This design was run with modified .lib files in place of the original ASAP7 PDK's. Gate delays, capacitances and power were changed (see the excerpt below), so these are not the results of the original ASAP7. The PDK's .lef, .gds and wire RC files are unchanged.

**config.mk**
```make
export PLATFORM = asap7
export DESIGN_NAME = clock_divider_mc
export DESIGN_NICKNAME = d
export VERILOG_FILES = /design/src/rtl/clock_divider_pkg.sv /design/src/rtl/clock_divider_ch.sv /design/src/rtl/clock_divider_mc.sv
export SDC_FILE = /design/constraint.sdc
export NUM_CORES = 1
export LEC_CHECK = 0
export ABC_AREA = 0
export BC_NLDM_LIB_FILES = /design/modified/asap7sc7p5t_AO_RVT_FF_nldm_211120.lib /design/modified/asap7sc7p5t_INVBUF_RVT_FF_nldm_220122.lib /design/modified/asap7sc7p5t_OA_RVT_FF_nldm_211120.lib /design/modified/asap7sc7p5t_SIMPLE_RVT_FF_nldm_211120.lib /design/modified/asap7sc7p5t_SEQ_RVT_FF_nldm_220123.lib
export BUFFER_PORTS_ARGS = -buffer_cell BUFx2_ASAP7_75t_R
export CAP_MARGIN = 20
export CORE_ASPECT_RATIO = 1.1
export CORE_MARGIN = 1
export CORE_UTILIZATION = 65
export CORNER = BC
export CTS_CLUSTER_DIAMETER = 8
export DETAILED_ROUTE_END_ITERATION = 8
export MAX_ROUTING_LAYER = M5
export PLACE_DENSITY = 0.91
export SYNTH_ARGS = -nofsm -noshare
export SYNTH_HDL_FRONTEND = slang
export SYNTH_SLANG_ARGS = --single-unit
```
**constraint.sdc**
```tcl
# times in ps, capacitances in fF
create_clock -name clk -period 970 [get_ports clk]
set_input_delay 145.5 -clock clk [delete_from_list [all_inputs] [get_ports clk]]
set_output_delay 145.5 -clock clk [all_outputs]
set_load 2 [all_outputs]
```
**src/rtl/clock_divider_pkg.sv**
```systemverilog
// rtl/clock_divider_pkg.sv - shared constants and divisor type for the multi-channel clock divider
package clock_divider_pkg;
  localparam int CNT_W_DEFAULT = 20;
  localparam int N_CH_MAX      = 16;

  typedef logic [CNT_W_DEFAULT-1:0] div_t;
endpackage

```
**src/rtl/clock_divider_ch.sv**
```systemverilog
// rtl/clock_divider_ch.sv - one divider channel: half-period counter, shadow divisor, clk_out and tick flops
module clock_divider_ch
  import clock_divider_pkg::*;
#(
  parameter int CNT_W = CNT_W_DEFAULT
) (
  input  logic             clk,
  input  logic             rst_n,
  input  logic             en_i,
  input  logic [CNT_W-1:0] div_i,
  input  logic             sync_i,
  output logic             clk_out_o,
  output logic             tick_o
);

  logic [CNT_W-1:0] cnt_q, cnt_d;
  logic [CNT_W-1:0] div_lat_q, div_lat_d;
  logic             clk_out_q, clk_out_d;
  logic             tick_q, tick_d;

  // div_i is only sampled while idle, on sync, or at terminal count, so a half-period never short-cycles.
  always_comb begin
    cnt_d     = cnt_q;
    div_lat_d = div_lat_q;
    clk_out_d = clk_out_q;
    tick_d    = 1'b0;
    if (!en_i || sync_i) begin
      cnt_d     = '0;
      clk_out_d = 1'b0;
      div_lat_d = div_i;
    end else if (cnt_q == div_lat_q) begin
      cnt_d     = '0;
      clk_out_d = ~clk_out_q;
      tick_d    = 1'b1;
      div_lat_d = div_i;
    end else begin
      cnt_d = cnt_q + CNT_W'(1);
    end
  end

  always_ff @(posedge clk or negedge rst_n) begin
    if (!rst_n) begin
      cnt_q     <= '0;
      div_lat_q <= '0;
      clk_out_q <= 1'b0;
      tick_q    <= 1'b0;
    end else begin
      cnt_q     <= cnt_d;
      div_lat_q <= div_lat_d;
      clk_out_q <= clk_out_d;
      tick_q    <= tick_d;
    end
  end

  assign clk_out_o = clk_out_q;
  assign tick_o    = tick_q;

endmodule

```
**src/rtl/clock_divider_mc.sv**
```systemverilog
// rtl/clock_divider_mc.sv - N_CH independent programmable dividers; CLKDIV_SYNC_EN adds the sync realign input
module clock_divider_mc
  import clock_divider_pkg::*;
#(
  parameter int N_CH  = 4,
  parameter int CNT_W = CNT_W_DEFAULT
) (
  input  logic                  clk,
  input  logic                  rst_n,
  input  logic [N_CH-1:0]       en,
  input  logic [N_CH*CNT_W-1:0] div,
`ifdef CLKDIV_SYNC_EN
  input  logic                  sync,
`endif
  output logic [N_CH-1:0]       clk_out,
  output logic [N_CH-1:0]       tick
);

  logic sync_int;

`ifdef CLKDIV_SYNC_EN
  assign sync_int = sync;
`else
  assign sync_int = 1'b0;
`endif

  for (genvar i = 0; i < N_CH; i++) begin : g_ch
    clock_divider_ch #(
      .CNT_W(CNT_W)
    ) u_ch (
      .clk      (clk),
      .rst_n    (rst_n),
      .en_i     (en[i]),
      .div_i    (div[i*CNT_W +: CNT_W]),
      .sync_i   (sync_int),
      .clk_out_o(clk_out[i]),
      .tick_o   (tick[i])
    );
  end

endmodule
```
**asap7_excerpts/config.mk**
```make
# From asap7/config.mk (excerpt)
# A value set with ?= is a default, which the design's own settings replace.
export DONT_USE_CELLS          = *x1p*_ASAP7* *xp*_ASAP7*
export DONT_USE_CELLS          += SDF* ICG*
export PLACE_DENSITY ?= 0.60
export MIN_ROUTING_LAYER       ?= M2
export MIN_CLK_ROUTING_LAYER   ?= M4
export MAX_ROUTING_LAYER       ?= M7
```
**asap7_excerpts/tech.lef**
```lef
# From asap7/lef/asap7_tech_1x_201209.lef (excerpt)
LAYER M1
  TYPE ROUTING ;
  DIRECTION VERTICAL ;
  PITCH 0.036 ;
  WIDTH 0.018 ;
END M1
LAYER M2
  TYPE ROUTING ;
  DIRECTION HORIZONTAL ;
  WIDTH 0.018 ;
  PITCH 0.045 0.036 ;
END M2
LAYER M3
  TYPE ROUTING ;
  DIRECTION VERTICAL ;
  PITCH 0.036 ;
  WIDTH 0.018 ;
END M3
LAYER M4
  TYPE ROUTING ;
  DIRECTION HORIZONTAL ;
  PITCH 0.048 ;
  WIDTH 0.024 ;
END M4
LAYER M5
  TYPE ROUTING ;
  DIRECTION VERTICAL ;
  PITCH 0.048 ;
  WIDTH 0.024 ;
END M5
LAYER M6
  TYPE ROUTING ;
  DIRECTION HORIZONTAL ;
  PITCH 0.064 ;
  WIDTH 0.032 ;
END M6
LAYER M7
  TYPE ROUTING ;
  DIRECTION VERTICAL ;
  PITCH 0.064 ;
  WIDTH 0.032 ;
  TYPE ROUTING ;
  DIRECTION VERTICAL ;
END M7
# From asap7/lef/asap7sc7p5t_28_R_1x_220121a.lef (excerpt)
SITE asap7sc7p5t
  CLASS CORE ;
  SIZE 0.054 BY 0.270 ;
END asap7sc7p5t
```
**asap7_excerpts/setRC.tcl**
```tcl
# From asap7/setRC.tcl (excerpt)
# Resistance in kohm and capacitance in fF, per um of wire. Final timing uses extracted values instead.
set_layer_rc -layer M2 -resistance 4.62311E-02 -capacitance 1.84542E-01
set_layer_rc -layer M3 -resistance 3.63251E-02 -capacitance 1.53955E-01
set_layer_rc -layer M4 -resistance 2.03083E-02 -capacitance 1.89434E-01
set_layer_rc -layer M5 -resistance 1.93005E-02 -capacitance 1.71593E-01
set_layer_rc -layer M6 -resistance 1.18619E-02 -capacitance 1.76146E-01
set_layer_rc -layer M7 -resistance 1.25311E-02 -capacitance 1.47030E-01
set_wire_rc -signal -resistance 3.23151E-02 -capacitance 1.73323E-01
set_wire_rc -clock -resistance 5.13971E-02 -capacitance 1.44549E-01
```
**asap7_excerpts/modified/cells.lib**
```liberty
/* modified .lib (not the original values) */
/* Excerpt of the modified library that the flow read. It holds, for a selection of cell families,
   the type with the most total area after synthesis (run 1). It also covers part of the worst setup
   path after layout (run 1). Delay tables are given for some arcs of that path, cut to the rows and
   columns near its slews and loads. The other tables are samples, cut to their first index points.
   Units and nominal conditions, the same in each file, are given once. Everything else is left out.
   */
/* /design/modified/asap7sc7p5t_AO_RVT_FF_nldm_211120.lib (modified) */
library (asap7sc7p5t_AO_RVT_FF_nldm_211120) {
  delay_model : table_lookup;
  capacitive_load_unit (1,ff);
  leakage_power_unit : "1pW";
  time_unit : "1ps";
  voltage_unit : "1V";
  nom_voltage : 0.77;
  lu_table_template (delay_template_7x7_x1) {
    variable_1 : input_net_transition;
    variable_2 : total_output_net_capacitance;
  }
  cell (AO21x1_ASAP7_75t_R) {
    area : 0.08748;
    leakage_power () {
      value : 59.871;
    }
    pin (Y) {
      direction : output;
      function : "(A1 * A2) + (B)";
      max_capacitance : 46.08;
      timing () {
        related_pin : "A2";
        timing_sense : positive_unate;
        timing_type : combinational;
        cell_rise (delay_template_7x7_x1) {
          index_1 ("80, 160, 320");
          index_2 ("0.72, 1.44");
          values ( \
            "22.9606, 25.3833", \
            "27.5996, 30.2091", \
            "32.6486, 35.6984" \
          );
        }
      }
    }
    pin (A1) {
      direction : input;
      capacitance : 0.564207;
    }
    pin (A2) {
      direction : input;
      capacitance : 0.577097;
    }
    pin (B) {
      direction : input;
      capacitance : 0.577361;
    }
  }
}
/* /design/modified/asap7sc7p5t_INVBUF_RVT_FF_nldm_220122.lib (modified) */
library (asap7sc7p5t_INVBUF_RVT_FF_nldm_211120) {
  lu_table_template (delay_template_7x7_x1) {
    variable_1 : input_net_transition;
    variable_2 : total_output_net_capacitance;
  }
  cell (BUFx2_ASAP7_75t_R) {
    area : 0.0729;
    leakage_power () {
      value : 54.7965;
    }
    pin (Y) {
      direction : output;
      function : "A";
      max_capacitance : 92.16;
      timing () {
        related_pin : "A";
        timing_sense : positive_unate;
        timing_type : combinational;
        cell_rise (delay_template_7x7_x1) {
          index_1 ("5, 10");
          index_2 ("1.44, 2.88");
          values ( \
            "15.3996, 18.175", \
            "17.25, 20.0183" \
          );
        }
      }
    }
    pin (A) {
      direction : input;
      capacitance : 0.519338;
    }
  }
  cell (INVx1_ASAP7_75t_R) {
    area : 0.04374;
    leakage_power () {
      value : 36.8563;
    }
    pin (Y) {
      direction : output;
      function : "!A";
      max_capacitance : 46.08;
      timing () {
        related_pin : "A";
        timing_sense : negative_unate;
        timing_type : combinational;
        cell_rise (delay_template_7x7_x1) {
          index_1 ("5, 10, 20");
          index_2 ("0.72, 1.44");
          values ( \
            "6.02323, 8.31348", \
            "7.73729, 10.2637", \
            "10.163, 13.5189" \
          );
        }
      }
    }
    pin (A) {
      direction : input;
      capacitance : 0.635856;
    }
  }
}
/* /design/modified/asap7sc7p5t_OA_RVT_FF_nldm_211120.lib (modified) */
library (asap7sc7p5t_OA_RVT_FF_nldm_211120) {
  lu_table_template (delay_template_7x7_x1) {
    variable_1 : input_net_transition;
    variable_2 : total_output_net_capacitance;
  }
  power_lut_template (power_template_7x7_x1) {
    variable_1 : input_transition_time;
    variable_2 : total_output_net_capacitance;
  }
  cell (OA211x2_ASAP7_75t_R) {
    area : 0.11664;
    leakage_power () {
      value : 108.771;
    }
    pin (Y) {
      direction : output;
      function : "(A1 * B * C) + (A2 * B * C)";
      max_capacitance : 92.16;
      internal_power () {
        related_pin : "C";
        when : "(!A1 * A2 * B)";
        rise_power (power_template_7x7_x1) {
          index_1 ("5, 10");
          index_2 ("1.44, 2.88");
          values ( \
            "0.261221, 0.26805", \
            "0.258798, 0.265396" \
          );
        }
      }
    }
    pin (A1) {
      direction : input;
      capacitance : 0.611518;
    }
    pin (A2) {
      direction : input;
      capacitance : 0.644573;
    }
    pin (B) {
      direction : input;
      capacitance : 0.493829;
    }
    pin (C) {
      direction : input;
      capacitance : 0.505405;
    }
  }
  cell (OAI21x1_ASAP7_75t_R) {
    area : 0.11664;
    pin (Y) {
      direction : output;
      function : "(!A1 * !A2) + (!B)";
      max_capacitance : 46.08;
      timing () {
        related_pin : "A1";
        timing_sense : negative_unate;
        timing_type : combinational;
        cell_rise (delay_template_7x7_x1) {
          index_1 ("160, 320");
          index_2 ("11.52, 23.04, 46.08");
          values ( \
            "114.061, 166.398, 252.038", \
            "151.872, 219.003, 326.015" \
          );
        }
      }
    }
    pin (A1) {
      direction : input;
      capacitance : 1.40031;
    }
    pin (A2) {
      direction : input;
      capacitance : 1.21918;
    }
    pin (B) {
      direction : input;
      capacitance : 1.55815;
    }
  }
}
/* /design/modified/asap7sc7p5t_SIMPLE_RVT_FF_nldm_211120.lib (modified) */
library (asap7sc7p5t_SIMPLE_RVT_FF_nldm_250407) {
  lu_table_template (delay_template_7x7) {
    variable_1 : input_net_transition;
    variable_2 : total_output_net_capacitance;
  }
  power_lut_template (power_template_7x7) {
    variable_1 : input_transition_time;
    variable_2 : total_output_net_capacitance;
  }
  cell (AND3x1_ASAP7_75t_R) {
    area : 0.08748;
    cell_leakage_power : 45.1376;
    leakage_power () {
      value : 45.1376;
    }
    pin (Y) {
      direction : output;
      function : "(A * B * C)";
      max_capacitance : 46.08;
      timing () {
        related_pin : "A";
        timing_sense : positive_unate;
        timing_type : combinational;
        cell_rise (delay_template_7x7) {
          index_1 ("5, 10, 20");
          index_2 ("0.72, 1.44");
          values ( \
            "22.7688, 26.4694", \
            "24.584, 28.264", \
            "28.1822, 31.8814" \
          );
        }
      }
    }
    pin (A) {
      direction : input;
      capacitance : 0.659855;
    }
    pin (B) {
      direction : input;
      capacitance : 0.618571;
    }
    pin (C) {
      direction : input;
      capacitance : 0.651871;
    }
  }
  cell (NAND2x1_ASAP7_75t_R) {
    area : 0.08748;
    cell_leakage_power : 92.0087;
    leakage_power () {
      value : 92.0087;
    }
    pin (Y) {
      direction : output;
      function : "(!A) + (!B)";
      max_capacitance : 46.08;
      timing () {
        related_pin : "A";
        timing_sense : negative_unate;
        timing_type : combinational;
        cell_rise (delay_template_7x7) {
          index_1 ("5, 10, 20");
          index_2 ("0.72, 1.44");
          values ( \
            "8.06514, 10.1475", \
            "9.76974, 11.8645", \
            "12.7861, 15.2785" \
          );
        }
      }
    }
    pin (A) {
      direction : input;
      capacitance : 0.906343;
    }
    pin (B) {
      direction : input;
      capacitance : 0.907662;
    }
  }
  cell (NOR2x1_ASAP7_75t_R) {
    area : 0.08748;
    cell_leakage_power : 27.065;
    leakage_power () {
      value : 27.065;
    }
    pin (Y) {
      direction : output;
      function : "(!A * !B)";
      max_capacitance : 46.08;
      timing () {
        related_pin : "A";
        timing_sense : negative_unate;
        timing_type : combinational;
        cell_rise (delay_template_7x7) {
          index_1 ("5, 10");
          index_2 ("0.72, 1.44, 2.88");
          values ( \
            "12.0814, 15.4451, 22.0239", \
            "14.2515, 17.7225, 24.3343" \
          );
        }
      }
    }
    pin (A) {
      direction : input;
      capacitance : 1.08944;
    }
    pin (B) {
      direction : input;
      capacitance : 1.10419;
    }
  }
  cell (OR3x1_ASAP7_75t_R) {
    area : 0.08748;
    cell_leakage_power : 53.1489;
    leakage_power () {
      value : 53.1489;
    }
    pin (Y) {
      direction : output;
      function : "(A) + (B) + (C)";
      max_capacitance : 46.08;
    }
    pin (A) {
      direction : input;
      capacitance : 0.745212;
    }
    pin (B) {
      direction : input;
      capacitance : 0.699033;
    }
    pin (C) {
      direction : input;
      capacitance : 0.736746;
    }
  }
  cell (OR5x1_ASAP7_75t_R) {
    area : 0.11664;
    pin (Y) {
      direction : output;
      function : "(A) + (B) + (C) + (D) + (E)";
      max_capacitance : 46.08;
      timing () {
        related_pin : "E";
        timing_sense : positive_unate;
        timing_type : combinational;
        cell_fall (delay_template_7x7) {
          index_1 ("5, 10, 20");
          index_2 ("5.76, 11.52, 23.04");
          values ( \
            "85.5545, 111.63, 159.922", \
            "87.0275, 113.104, 161.391", \
            "89.571, 115.649, 163.97" \
          );
        }
      }
    }
    pin (A) {
      direction : input;
      capacitance : 0.646768;
    }
    pin (B) {
      direction : input;
      capacitance : 0.595625;
    }
    pin (C) {
      direction : input;
      capacitance : 0.59334;
    }
    pin (D) {
      direction : input;
      capacitance : 0.593803;
    }
    pin (E) {
      direction : input;
      capacitance : 0.64028;
    }
  }
  cell (TIEHIx1_ASAP7_75t_R) {
    area : 0.04374;
    cell_leakage_power : 0.873494;
    leakage_power () {
      value : 0.873494;
    }
    pin (H) {
      direction : output;
      function : "1";
    }
  }
  cell (XOR2x2_ASAP7_75t_R) {
    area : 0.16038;
    cell_leakage_power : 157.72;
    leakage_power () {
      value : 157.72;
    }
    pin (Y) {
      direction : output;
      function : "(A * !B) + (!A * B)";
      max_capacitance : 92.16;
      timing () {
        related_pin : "B";
        timing_sense : non_unate;
        timing_type : combinational;
        cell_fall (delay_template_7x7) {
          index_1 ("40, 80, 160");
          index_2 ("1.44, 2.88");
          values ( \
            "36.1767, 39.8084", \
            "44.2734, 48.0894", \
            "56.3927, 60.5101" \
          );
        }
      }
      internal_power () {
        related_pin : "B";
        rise_power (power_template_7x7) {
          index_1 ("5, 10");
          index_2 ("1.44, 2.88");
          values ( \
            "1.40459, 1.41926", \
            "1.39129, 1.40892" \
          );
        }
      }
    }
    pin (A) {
      direction : input;
      capacitance : 0.766786;
    }
    pin (B) {
      direction : input;
      capacitance : 0.83294;
    }
  }
}
/* /design/modified/asap7sc7p5t_SEQ_RVT_FF_nldm_220123.lib (modified) */
library (asap7sc7p5t_SEQ_RVT_FF_nldm_220123) {
  lu_table_template (delay_template_7x7) {
    variable_1 : input_net_transition;
    variable_2 : total_output_net_capacitance;
  }
  power_lut_template (passive_power_template_7x1) {
    variable_1 : input_transition_time;
  }
  cell (DFFASRHQNx1_ASAP7_75t_R) {
    area : 0.37908;
    leakage_power () {
      value : 228.805;
    }
    pin (QN) {
      direction : output;
      function : "IQN";
      max_capacitance : 46.08;
      timing () {
        related_pin : "CLK";
        timing_sense : non_unate;
        timing_type : rising_edge;
        cell_rise (delay_template_7x7) {
          index_1 ("10, 20");
          index_2 ("2.88, 5.76, 11.52");
          values ( \
            "85.6218, 102.942, 132.477", \
            "90.4686, 107.794, 137.318" \
          );
        }
      }
    }
    pin (CLK) {
      direction : input;
      capacitance : 0.513215;
      internal_power () {
        when : "(!D * !RESETN * !SETN * !QN)";
        rise_power (passive_power_template_7x1) {
          index_1 ("5, 10");
          values ( \
            "0.277635, 0.273618" \
          );
        }
      }
    }
    pin (D) {
      direction : input;
      capacitance : 0.635898;
    }
    pin (RESETN) {
      direction : input;
      capacitance : 0.818967;
    }
    pin (SETN) {
      direction : input;
      capacitance : 1.18775;
    }
    ff (IQN,IQNN) {
      clear : "!SETN";
      clocked_on : "CLK";
      next_state : "!D";
      preset : "!RESETN";
    }
  }
}
```
# results with the modified .lib
## After elaboration in Yosys (flattened, before gate mapping)

Cells that the tools add are included.
Widths: inputs -> output; s select.

| word-level totals | value |
|---|---|
| register bits after elaboration | 168 |
| latch bits | 0 |
| bits in writable memories | 0 |
| memory bits (read-only) | 0 |
| input port bits | 86 |
| output and inout port bits | 8 |
| memories kept | 0 |

| operators by class | value |
|---|---|
| add/subtract/negate cells | 4 |
| multiply operators | 0 |
| div/mod/pow operators | 0 |
| $lt $le $gt $ge | 0 |
| equality and inequality tests | 8 |
| shifts and indexed selects | 0 |
| muxes and demuxes | 32 |
| bitwise logic cells | 4 |
| reductions and logical operators | 0 |

Operator list:

| kind | count |
|---|---|
| $mux 20 | 16 |
| $add 20x1->20 const B | 4 |
| $eq 20x20->1 | 4 |
| $mux 1 | 16 |
| $ne 2x1->1 const B | 4 |
| $not 1->1 | 4 |

## Logic depth before layout (Yosys ltp)

Gate-level depths: netlist (run 1).

| depth | value |
|---|---|
| depth after elaboration | 3 |
| mapped depth | 8 |
| mapped depth without buffers | 5 |

## Modules after synthesis

From an unflattened synthesis (run 1), not the netlist that was laid out.

| unflattened totals | value |
|---|---|
| cells, all modules | 837 |
| area total of the unflattened synthesis | 129.339 sq um |

By module, submodules not included:

| module | times used | cells each | area each (sq um) | seq. area each (sq um) |
|---|---|---|---|---|
| clock_divider_ch | 4 | 209 | 32.324 | 15.921 |
| clock_divider_mc | 1 | 1 | 0.044 | 0.000 |

## Least setup slack after synthesis (run 1)

No wires, ideal clock.

| timing | value |
|---|---|
| path type | reg-to-reg |
| start | register g_ch[1].u_ch.cnt_q[1] |
| end | register g_ch[1].u_ch.cnt_q[18] |
| arrival | 394.1 ps |
| setup slack | 549.3 ps |
| cell stages (with the launch flop) | 7 |
| path buffers | 1 |
| cell sequence | DFFASRHQNx1 -> OR5x1 -> OR5x1 -> BUFx3 -> OR4x1 -> XOR2x2 -> AND2x2 |

| on the way | value |
|---|---|
| word-level cells in the longest chain between the ends | 3 |
| elaborated cells between the ends (all ways) | 4 |

RTL lines:

| element | RTL line | source |
|---|---|---|
| start, declared | clock_divider_ch.sv:16 | `logic [CNT_W-1:0] cnt_q, cnt_d;` |
| start signal, assigned | clock_divider_ch.sv:48 | `cnt_q <= cnt_d;` |
| $add 20x1->20 or $eq 20x20->1 (tied branches) | clock_divider_ch.sv:37, clock_divider_ch.sv:31 |  |
| $mux 20 (*) | clock_divider_ch.sv:31 | `end else if (cnt_q == div_lat_q) begin` |
| $mux 20 (*) | clock_divider_ch.sv:27 | `if (!en_i \|\| sync_i) begin` |
| net g_ch[1].u_ch.cnt_d[18] | clock_divider_ch.sv:16 |  |

Mark *: on every way through the listed nets, which the timed path passes. The rest lies on a longest branch.
A chain may end at the register's enable or synchronous reset.

## Final worst setup path (run 1)

| timing | value |
|---|---|
| start | register g_ch[1].u_ch.cnt_q[11] |
| end | register g_ch[1].u_ch.div_lat_q[16] |

| on the way | value |
|---|---|
| word-level cells in the longest chain between the ends | 2 |

RTL lines:

| element | RTL line | source |
|---|---|---|
| $eq 20x20->1 | clock_divider_ch.sv:31 |  |
| $ne 2x1->1 (no source line) | n/a |  |
| end signal, assigned | clock_divider_ch.sv:49 | `div_lat_q <= div_lat_d;` |
| end, declared | clock_divider_ch.sv:17 | `logic [CNT_W-1:0] div_lat_q, div_lat_d;` |

No other way between the ends.

## Use of the excerpt's cells after synthesis (run 1)

Instances and area:

| cell type | count | area of all instances (sq um) |
|---|---|---|
| DFFASRHQNx1 | 168 | 63.685 |
| XOR2x2 | 97 | 15.557 |
| OA211x2 | 83 | 9.681 |
| AO21x1 | 80 | 6.998 |
| AND3x1 | 58 | 5.074 |
| BUFx2 | 60 | 4.374 |
| INVx1 | 88 | 3.849 |
| NAND2x1 | 41 | 3.587 |
| OR3x1 | 40 | 3.499 |
| OAI21x1 | 25 | 2.916 |
| OR5x1 | 11 | 1.283 |
| NOR2x1 | 4 | 0.350 |
| TIEHIx1 | 1 | 0.044 |
| other types (10) | 85 | 8.223 |
| all cells | 841 | 129.120 |

## Worst setup path after layout (run 1), arc by arc

Loads are pin plus wire capacitance. Wire resistance can move a delay away from a plain table lookup.

| launch | value |
|---|---|
| path type | reg-to-reg |
| launch clock arrival | 72.6 ps |

Arcs:

| cell type | arc | edges | input wire delay (ps) | input slew (ps) | load capacitance (fF) | cell delay (ps) |
|---|---|---|---|---|---|---|
| DFFASRHQNx1 | CLK->QN | rise->rise | 0.0 | 15.1 | 7.87 | 116.1 |
| XOR2x2 | B->Y | rise->fall | 0.4 | 102.7 | 0.86 | 46.1 |
| OR4x1 | A->Y | fall->fall | 0.1 | 12.3 | 0.73 | 41.4 |
| OR5x1 | E->Y | fall->fall | 0.1 | 17.3 | 20.57 | 149.8 |
| OAI21x1 | A1->Y | fall->rise | 6.7 | 204.2 | 14.55 | 138.6 |
| AO21x1 | A2->Y | rise->rise | 1.4 | 189.4 | 1.16 | 30.1 |

| end of the path | value |
|---|---|
| arrival | 603.5 ps |
| required time | 1018.9 ps |
| setup slack | 415.4 ps |

# results with the modified .lib
==> impl_metrics.yaml, run 1 <==
power:
  ir_drop_v: 0.001232
  p_leak_nw: 63.44
  p_per_area_nw_per_um2: 2880
  finalPower_mw: 0.4228
sta:
  worst_pin_slew_ps: 271.5
  min_period_ps: 554.6
  fin_crit_sh: 0.5717
  maxSlewViolCount: 0
  rsz0062_at_grt: "false"
  finalHoldViolCount: 0
  finClkSkew_ps: 6.357
  max_slew_margin: 0.1515
  fmax_mhz: 1803
  finalSetupViolCount: 0
  finalSetupTns_ps: 0
detailed_routing:
  num_vias: 8411
  drt-initial-drc-count: 230
  wirelength_m2_um: 795
  wire_per_inst_um: 1.909
  ant_nets: 0
  routed.top_layer: "M5"
  m4WireLength_um: 200
  firstDrtPassIters: 4
  wirelength_um: 2257
  wl_m3_um: 1182
  drc: 0
  via_per_inst: 7.116
floorplan:
  rows: 54
  dieHeight_um: 16.78
  design.core.area_um2: 195.3
  io_pins: 94
  initial_core_util: 0.6613
  dieArea_um2: 259.1
  die_width_um: 15.44
layout:
  regArea_um2: 63.69
  area_delta_synth_final_pct: 13.69
  multiInputGateArea_um2: 56.85
  drive_gt1_frac: 0.3315
  final_nets: 1147
  n_antenna_cell: 0
  fillers: 861
critical_path:
  cp_slowest_stage_delay_ps: 150
  worstSetupStartpointType: "flop"
  cp_cell_sequence: "XOR2x2 > OR4x1 > OR5x1 > OAI21x1 > AO21x1"
  path_max_fanout: 25
  worstSetupPathType: "reg2reg"
  critPathRequiredTime_ps: 1019
  crit_arrival_ps: 604
  crit_slowest_cell: "OR5x1"
  end_kind: "flop"
grt:
  grt_pass1_vias: 7680
  grt_max_degree: 93
  grt_pass1_wl_um: 3670
  grt-ovfl-total: 0
  grt_use_total: 0.1399
cts:
  cts_hold_buf: 0
  cts_buffers: 17
  cts_tree: "done"
  path_clk_slew_ps: 18
  clock_latency_ps: 76
  htreeDepth: 4
  cts.sinks: 168
  cts_root_buf: "BUFx4"
  cts_buffer_depth: 2
  cts_setup_buffers: 0
  cts_resized: 0
run:
  drv_cap: 0
synth:
  yosysMostFrequentCell: "DFFASRHQNx1"
  synth_fa_ha_area_frac: 0
  yosysWarnings: 1
  synth_compound_area_frac: 0.1549
  synthArstFlopShare: 1.000
  synthFlopType: "DFFASRHQNx1"
  yosys.area_share.simple: 0.1636
  synth.largest_area_cell: "DFFASRHQNx1"
  synthCells: 841
  synth_top_area_frac: 0.4932
  syn_area_per_cell_um2: 0.1535
  synth.top_cells.by_area: "DFFASRHQNx1 (49%), XOR2x2 (12%), OA211x2 (7.5%), AO21x1 (5.4%), AND3x1 (3.9%)"
  synth-seq-cells: 168
  synth_comb_area_leader: "simple AND/OR/NAND/NOR gates"
  synth_top_cells_by_count: "DFFASRHQNx1 (168), XOR2x2 (97), INVx1 (88)"
  synth.distinct_cells: 23
  seq_area_frac_synth: 0.4932
  synthXorXnorAreaFrac: 0.1217
  syn_area_um2: 129.1
place:
  io_buffers: 93
  dpl.hpwl_um: 1570
  place_congestion: 0.6388
outcome:
  outcome: "finished, final reports clean"
min_path:
  min_path_type: "in2async"
per-layer routing:
metal | up-vias | GRT usage
M1 | 3131 | -
M6 | 0 | -
M3 | 579 | 0.2195
M7 | - | -
M2 | 4614 | 0.2492
M4 | 87 | 0.02414
M5 | 0 | 0.03462
through the flow:
| stage | hold slack (ps) | util | instance area (µm²) | worst slack (ps) | std cells |
|---|---|---|---|---|---|
| 4_1_cts | 71.94 | 0.7518 | 146.8 | 427.2 | 1182 |
| 3_3_place_gp | 84.22 | 0.7277 | 142.1 | 435.3 | 1150 |
| 5_1_grt | 68.64 | 0.7518 | 146.8 | 407.1 | 1182 |
| 6_report | 60.41 | 0.7518 | 146.8 | 415.4 | 1182 |
| 2_1_floorplan | 80.81 | - | 136.4 | 549.3 | 1008 |
| 3_5_place_dp | 84.18 | 0.7277 | 142.1 | 433.0 | 1150 |
cell type report:
type	count	share of cell area
multi-input cells	521	0.3873
clock buffers	17	0.02294
inverters	88	0.02622
well taps	108	0.02145
repair buffers	97	0.04917
tie cells	168	0.05006
clock inverters	15	0.009039
flip-flops and latches	168	0.4339
report_power, final:
group / switching [mW] / leakage, nW / internal (mW)
combinational: 0.0351 / 38.6 / 0.0416
clock: 0.107 / 3.14 / 0.0722
sequential: 0.0105 / 21.7 / 0.156
total: 0.153 / 63.4 / 0.270
critical path: cells and delay by family (launching register included):
kind / cells / cell delay, ps
XOR/XNOR: 1 / 46
AND/OR/NAND/NOR: 2 / 191
AO/OA/AOI/OAI: 2 / 169
flip-flops: 1 / 116
cell usage in the layout (no fill, tap or decap), drive strengths merged, types with 11 or more instances in the layout:
cell type,count
TIEHI,168
DFFASRHQN,168
AND3,59
OR3,41
XOR2,97
OAI21,25
OR2,14
INV,103
AND2,26
OA211,83
AO21,80
NAND2,41
BUF,114
OR5,11
OR4,34
sequential cells by signal (all words and copies together) (netlist names):
register / count
g_ch.u_ch.div_lat_q: 80
g_ch.u_ch.tick_o: 4
g_ch.u_ch.cnt_q: 80
g_ch.u_ch.clk_out_o: 4
cells by family (layout without fill, tap and decap cells):
logic type,count (synthesis),after routing
AND/OR/NAND/NOR,231,231
AO/OA/AOI/OAI,192,192
flip-flops,168,168
buffers and inverters,151,217
XOR/XNOR,98,98
other,1,168
worst paths after layout:
| path | to | depth (start not counted) | slack [ps] | start |
|---|---|---|---|---|
| max in group asynchronous | g_ch[1].u_ch.cnt_q[13] | 2 | 751 | rst_n |
| worst max register to register | g_ch[1].u_ch.div_lat_q[16] | 5 | 415 | g_ch[1].u_ch.cnt_q[11] |
| worst min-delay path | g_ch[0].u_ch.div_lat_q[5] | 1 | 60 | rst_n |
| min in group clk | g_ch[3].u_ch.div_lat_q[4] | 2 | 71 | div[64] |
| worst max-delay path | g_ch[1].u_ch.div_lat_q[16] | 5 | 415 | g_ch[1].u_ch.cnt_q[11] |
| worst min register to register | g_ch[1].u_ch.cnt_q[10] | 2 | 84 | g_ch[1].u_ch.cnt_q[10] |
No activity file was read; power rests on OpenSTA's default activity.
==> run 2, diff against run 1 <==
--- a/config.mk
+++ b/config.mk
@@ -11,12 +11,12 @@
 export CAP_MARGIN = 20
 export CORE_ASPECT_RATIO = 1.1
 export CORE_MARGIN = 1
-export CORE_UTILIZATION = 65
+export CORE_UTILIZATION = 54
 export CORNER = BC
 export CTS_CLUSTER_DIAMETER = 8
 export DETAILED_ROUTE_END_ITERATION = 8
 export MAX_ROUTING_LAYER = M5
-export PLACE_DENSITY = 0.91
+export PLACE_DENSITY = 0.81
 export SYNTH_ARGS = -nofsm -noshare
 export SYNTH_HDL_FRONTEND = slang
 export SYNTH_SLANG_ARGS = --single-unit
==> constraint.sdc (replaced) <==
# times in ps, capacitances in fF
create_clock -name clk -period 457 [get_ports clk]
set_input_delay 68.55 -clock clk [delete_from_list [all_inputs] [get_ports clk]]
set_output_delay 68.55 -clock clk [all_outputs]
set_load 2 [all_outputs]
# results with the modified .lib
==> run 2 against run 1 <==
Effect of this change:
- critical endpoint is now g_ch[0].u_ch.cnt_q[14]
- cell count up 10%
- register-to-register slack worse by 380 ps
- largest cell class unchanged
- cell area up 6.4%
- die area up 18%
- clock skew down 0.90 ps
- total power up 120%
- via count up 4.6%
- clock power up 110%
- global-route usage down 1.2 points
- first-iteration DRC count up 13%
- count of clock-buffer cells in the layout up 2
==> impl_metrics.yaml, run 2 (synthesis gave the netlist of run 1 again) <==
outcome:
  outcome: "finished, final reports clean"
detailed_routing:
  routed.top_layer: "M5"
  ant_nets: 0
  firstDrtPassIters: 4
  m4WireLength_um: 180
  num_vias: 8794
  drc: 0
  wl_m3_um: 1259
  via_per_inst: 6.749
  wire_per_inst_um: 1.837
  drt-initial-drc-count: 261
  wirelength_m2_um: 876
  wirelength_um: 2393
floorplan:
  dieArea_um2: 305.0
  initial_core_util: 0.5518
  io_pins: 94
  design.core.area_um2: 234.0
  rows: 59
  die_width_um: 16.74
  dieHeight_um: 18.22
sta:
  finalSetupViolCount: 0
  max_slew_margin: 0.5995
  finClkSkew_ps: 5.461
  fmax_mhz: 2357
  min_period_ps: 424.4
  rsz0062_at_grt: "false"
  worst_pin_slew_ps: 128.1
  finalSetupTns_ps: 0
  fin_crit_sh: 0.9286
  maxSlewViolCount: 0
  finalHoldViolCount: 0
place:
  place_area_um2: 145.1
  place_congestion: 0.6256
  dpl.hpwl_um: 1659
  io_buffers: 93
critical_path:
  r2r_end: "g_ch[0].u_ch.cnt_q[14]"
  crit_family: "compound AO/OA/AOI/OAI gates"
  crit_arrival_ps: 486
  cp.depth: 6
  worstSetupPathType: "reg2reg"
  endpoint: "g_ch[0].u_ch.cnt_q[14]"
  cp_slowest_stage_delay_ps: 97
  r2r_setup_slack_ps: 33
  r2r_start: "g_ch[0].u_ch.cnt_q[2]"
  end_kind: "flop"
  worst-path-buf-inv: 1
  path_max_fanout: 20
  cp_cell_sequence: "XOR2x2 > OR4x1 > OR5x1 > BUFx3 > OA21x2 > OA211x2"
  setup.worst_path.start: "g_ch[0].u_ch.cnt_q[2]"
  critPathRequiredTime_ps: 519
  ff2ff_path_depth: 6
  crit_slowest_cell: "DFFASRHQNx1"
  worstSetupStartpointType: "flop"
power:
  pwr-share-comb: 0.195
  p_leak_nw: 68.26
  ir_drop_v: 0.002561
  clkPwrFrac: 0.421
  finalPower_mw: 0.9159
  switching_share: 0.3596
  p_per_area_nw_per_um2: 5862
  p_int_mw: 0.5865
  switchingPower_mw: 0.3294
  p_seq_frac: 0.384
layout:
  final_common_cell: "BUFx2"
  drive_gt1_frac: 0.3941
  final_nets: 1259
  top_regs: "g_ch.u_ch.cnt_q: 80 flops, g_ch.u_ch.div_lat_q: 80 flops"
  area_delta_synth_final_pct: 21.01
  mostFrequentLayoutCells: "BUFx2 (175), DFFASRHQNx1 (168), TIEHIx1 (168)"
  final_area_um2: 156.3
  n_antenna_cell: 0
grt:
  grt_pass1_vias: 8362
  grt_use_total: 0.1276
  grt_max_degree: 64
  grt_pass1_wl_um: 3954
  grt-ovfl-total: 0
cts:
  path_clk_slew_ps: 18
  cts_tree: "done"
  cts_root_buf: "BUFx4"
  cts.sinks: 168
  clock_latency_ps: 75
  cts_buffers: 17
  cts_buffer_depth: 2
  htreeDepth: 4
run:
  drv_cap: 0
min_path:
  whs_path_depth: 3
  min_path_type: "in2reg"
run 2: cell count changes in the layout (fill, tap and decap cells not counted), sizes merged:
cell and delta:
BUF +114, INV -5, CKINVDC +2
run 2: worst min-delay path, delay by kind of cell:
kind / cells / cell delay [ps]
AOI/OAI and AO/OA: 1 / 14
buffers and inverters: 2 / 27
run 2: power by group through the flow:
stage / sequential (mW) / clock (mW) / combinational (mW)
6_report: 0.352 / 0.385 / 0.179
5_1_grt: 0.353 / 0.403 / 0.187
2_1_floorplan: 0.356 / 0 / 0.133
3_3_place_gp: 0.359 / 0 / 0.164
3_5_place_dp: 0.360 / 0 / 0.165
4_1_cts: 0.352 / 0.387 / 0.177
run 2: final cells by class:
cell class | instances | area [µm²]
timing repair buffer | 209 | 15.94
tap | 118 | 3.441
tie | 168 | 7.348
fill | 1123 | 77.73
multi-input combinational | 521 | 56.85
clock buffer | 19 | 3.558
sequential | 168 | 63.69
inverter | 88 | 3.849
clock inverter | 12 | 1.589
run 2: worst min path at each step:
stage | startpoint | end | slack [ps]
2_1_floorplan | rst_n | g_ch[0].u_ch.clk_out_o | 38
3_3_place_gp | rst_n | g_ch[0].u_ch.div_lat_q[10] | 73
3_5_place_dp | rst_n | g_ch[0].u_ch.cnt_q[3] | 72
4_1_cts | rst_n | g_ch[0].u_ch.div_lat_q[10] | 2
5_1_grt | div[63] | g_ch[3].u_ch.div_lat_q[3] | 7
6_report | div[63] | g_ch[3].u_ch.div_lat_q[3] | 11
run 2: per-layer routing:
metal	vias to the layer above	track usage
M7	-	-
M6	0	-
M5	0	0.02853
M4	78	0.01891
M3	488	0.2036
M2	4874	0.2284
M1	3354	-
run 2: what timing repair did:
action / 4_1_cts / 5_1_grt
hold buffers: 81 / 1
setup buffers: 0 / 0
setup endpoints to repair: 0 / 0
gates resized for setup: 0 / 0
endpoints found under the hold margin: 123 / 1
run 2: per-stage QoR:
step,hold WS [ps],cells,worst slack [ps],util
6_report,11.18,1303,32.64,0.6678
5_1_grt,7.374,1303,24.59,0.6678
4_1_cts,2.016,1302,35.35,0.6675
3_5_place_dp,72.16,1190,41.27,0.6203
3_3_place_gp,72.74,1190,46.08,0.6203
2_1_floorplan,38.29,1008,36.27,-
==> run 3, diff against run 2 <==
==> constraint.sdc (replaced) <==
# times in ps, capacitances in fF
create_clock -name clk -period 457 [get_ports clk]
set_input_delay 22.85 -clock clk [delete_from_list [all_inputs] [get_ports clk]]
set_output_delay 22.85 -clock clk [all_outputs]
set_load 2 [all_outputs]
# results with the modified .lib
==> run 3 against run 2 <==
Effect of this change:
- count of clock-buffer cells in the layout decreased by 1
- wire length is 31% higher
- utilization increased by 8.4 points
- clock power grew 8.1%
- worst setup slack worse by 15 ps
- total power increased by 9.0%
- sequential power about the same
- clock skew grew 0.83 ps
- sequential share of layout area decreased by 4.6 points
- non-clock buffer count grew 250
- critical path depth did not move
- via count rose by 21%
==> impl_metrics.yaml, run 3 (synthesis gave the netlist of run 1 again) <==
outcome:
  outcome: "finished, final reports clean"
cts:
  cts_tree: "done"
  cts_buffer_depth: 2
  htreeDepth: 4
  path_clk_slew_ps: 20
  cts.sinks: 168
  cts_setup_buffers: 0
  clock_latency_ps: 76
  cts_root_buf: "BUFx4"
  cts_buffers: 17
place:
  io_buffers: 93
  place_congestion: 0.6386
  dpl.hpwl_um: 1649
  dp_cells: 1190
layout:
  drive_gt1_frac: 0.5000
  mostFrequentLayoutCells: "BUFx2 (423), DFFASRHQNx1 (168), TIEHIx1 (168)"
  top_regs: "g_ch.u_ch.cnt_q: 80 flops, g_ch.u_ch.div_lat_q: 80 flops"
  n_antenna_cell: 0
  final_nets: 1509
  final_common_cell: "BUFx2"
  regArea_um2: 63.69
  multiInputGateArea_um2: 56.85
  fillers: 907
  area_delta_synth_final_pct: 36.22
  stdcell_count: 1554
critical_path:
  ff2ff_path_depth: 6
  r2r_setup_slack_ps: 18
  worstSetupStartpointType: "flop"
  end_kind: "flop"
  worstSetupPathType: "reg2reg"
  crit_arrival_ps: 502
  setup.worst_path.start: "g_ch[0].u_ch.cnt_q[2]"
  r2r_end: "g_ch[0].u_ch.cnt_q[14]"
  r2r_start: "g_ch[0].u_ch.cnt_q[2]"
  critPathRequiredTime_ps: 520
  path_max_fanout: 20
sta:
  min_period_ps: 439.2
  finalSetupTns_ps: 0
  fin_crit_sh: 0.9611
  fmax_mhz: 2277
  maxSlewViolCount: 0
  finalSetupViolCount: 0
  finClkSkew_ps: 6.288
  finalHoldViolCount: 0
  worst_pin_slew_ps: 113.0
  rsz0062_at_grt: "false"
  max_slew_margin: 0.6468
grt:
  grt-ovfl-total: 0
  grt_pass1_wl_um: 4439
  grt_use_total: 0.1442
  grt_pass1_vias: 9296
  grt_max_degree: 75
power:
  ir_drop_v: 0.002203
  p_per_area_nw_per_um2: 5675
  finalPower_mw: 0.9983
  p_leak_nw: 75.54
floorplan:
  design.core.area_um2: 234.0
  initial_core_util: 0.5518
  rows: 59
  dieHeight_um: 18.22
  io_pins: 94
  die_width_um: 16.74
  dieArea_um2: 305.0
detailed_routing:
  wire_per_inst_um: 2.019
  num_vias: 10610
  drc: 0
  ant_nets: 0
  via_per_inst: 6.827
  wirelength_um: 3138
  firstDrtPassIters: 4
  drt-initial-drc-count: 332
min_path:
  worstHoldEndpoint: "g_ch[3].u_ch.tick_o"
  whs_path_depth: 3
  min_from: "en[3]"
  min_path_type: "in2reg"
run:
  drv_cap: 0
[run 3: cell count changes in the layout (fill, tap and decap cells not counted), sizes merged]
cell	previous run	this run
BUF	228	477
INV	98	95
CKINVDC	2	7
[run 3: worst max-delay path by stage]
stage / to / cells past startpoint / slack, ps
after floorplan: g_ch[1].u_ch.cnt_q[18] / 6 / 36
after global placement: g_ch[0].u_ch.cnt_q[14] / 6 / 42
after detailed placement: g_ch[0].u_ch.cnt_q[14] / 6 / 37
after CTS: g_ch[0].u_ch.cnt_q[14] / 6 / 30
after global routing: g_ch[0].u_ch.cnt_q[14] / 6 / 9
final: g_ch[0].u_ch.cnt_q[14] / 6 / 18
[run 3: area by class of cell]
| type | count | area share |
|---|---|---|
| Clock inverter | 14 | 0.01724 |
| Tap cell | 118 | 0.01956 |
| Tie cell | 168 | 0.04178 |
| Clock buffer | 18 | 0.01981 |
| Multi-Input combinational cell | 521 | 0.3232 |
| Sequential cell | 168 | 0.3621 |
| Timing Repair Buffer | 459 | 0.1945 |
| Inverter | 88 | 0.02188 |
[run 3: timing repair]
item / CTS / global route
hold endpoints to repair: 162 / 86
hold buffers: 246 / 86
setup endpoints to repair: 0 / 0
[run 3: critical path, cell delays in order (launching register included)]
cell and delay (ps):
DFFASRHQNx1 100, XOR2x2 40, OR4x1 48, OR5x1 75
BUFx3 36, OA21x2 57, OA211x2 67
[run 3: through the flow]
stage	worst slack (ps)	hold WS, ps	area (µm²)	util
6_report	17.80	7.344	175.9	0.7517
5_1_grt	9.165	4.569	175.9	0.7517
4_1_cts	30.28	-17.52	169.6	0.7250
3_5_place_dp	36.97	33.06	145.1	0.6200
3_3_place_gp	41.95	32.94	145.1	0.6200
2_1_floorplan	36.27	-7.407	136.4	-
[run 3: metal layers]
metal	up-vias	wire, µm	track usage
M1	3855	-	-
M5	0	90	0.02894
M7	-	0	-
M3	876	1746	0.2462
M2	5784	998	0.2403
M6	0	0	-
M4	94	302	0.02300
[run 3: power by group]
group	internal [mW]	switching, mW	total [mW]
Combinational	0.128	0.102	0.230
Clock	0.162	0.254	0.416
Sequential	0.330	0.0226	0.353
Total	0.620	0.378	0.998
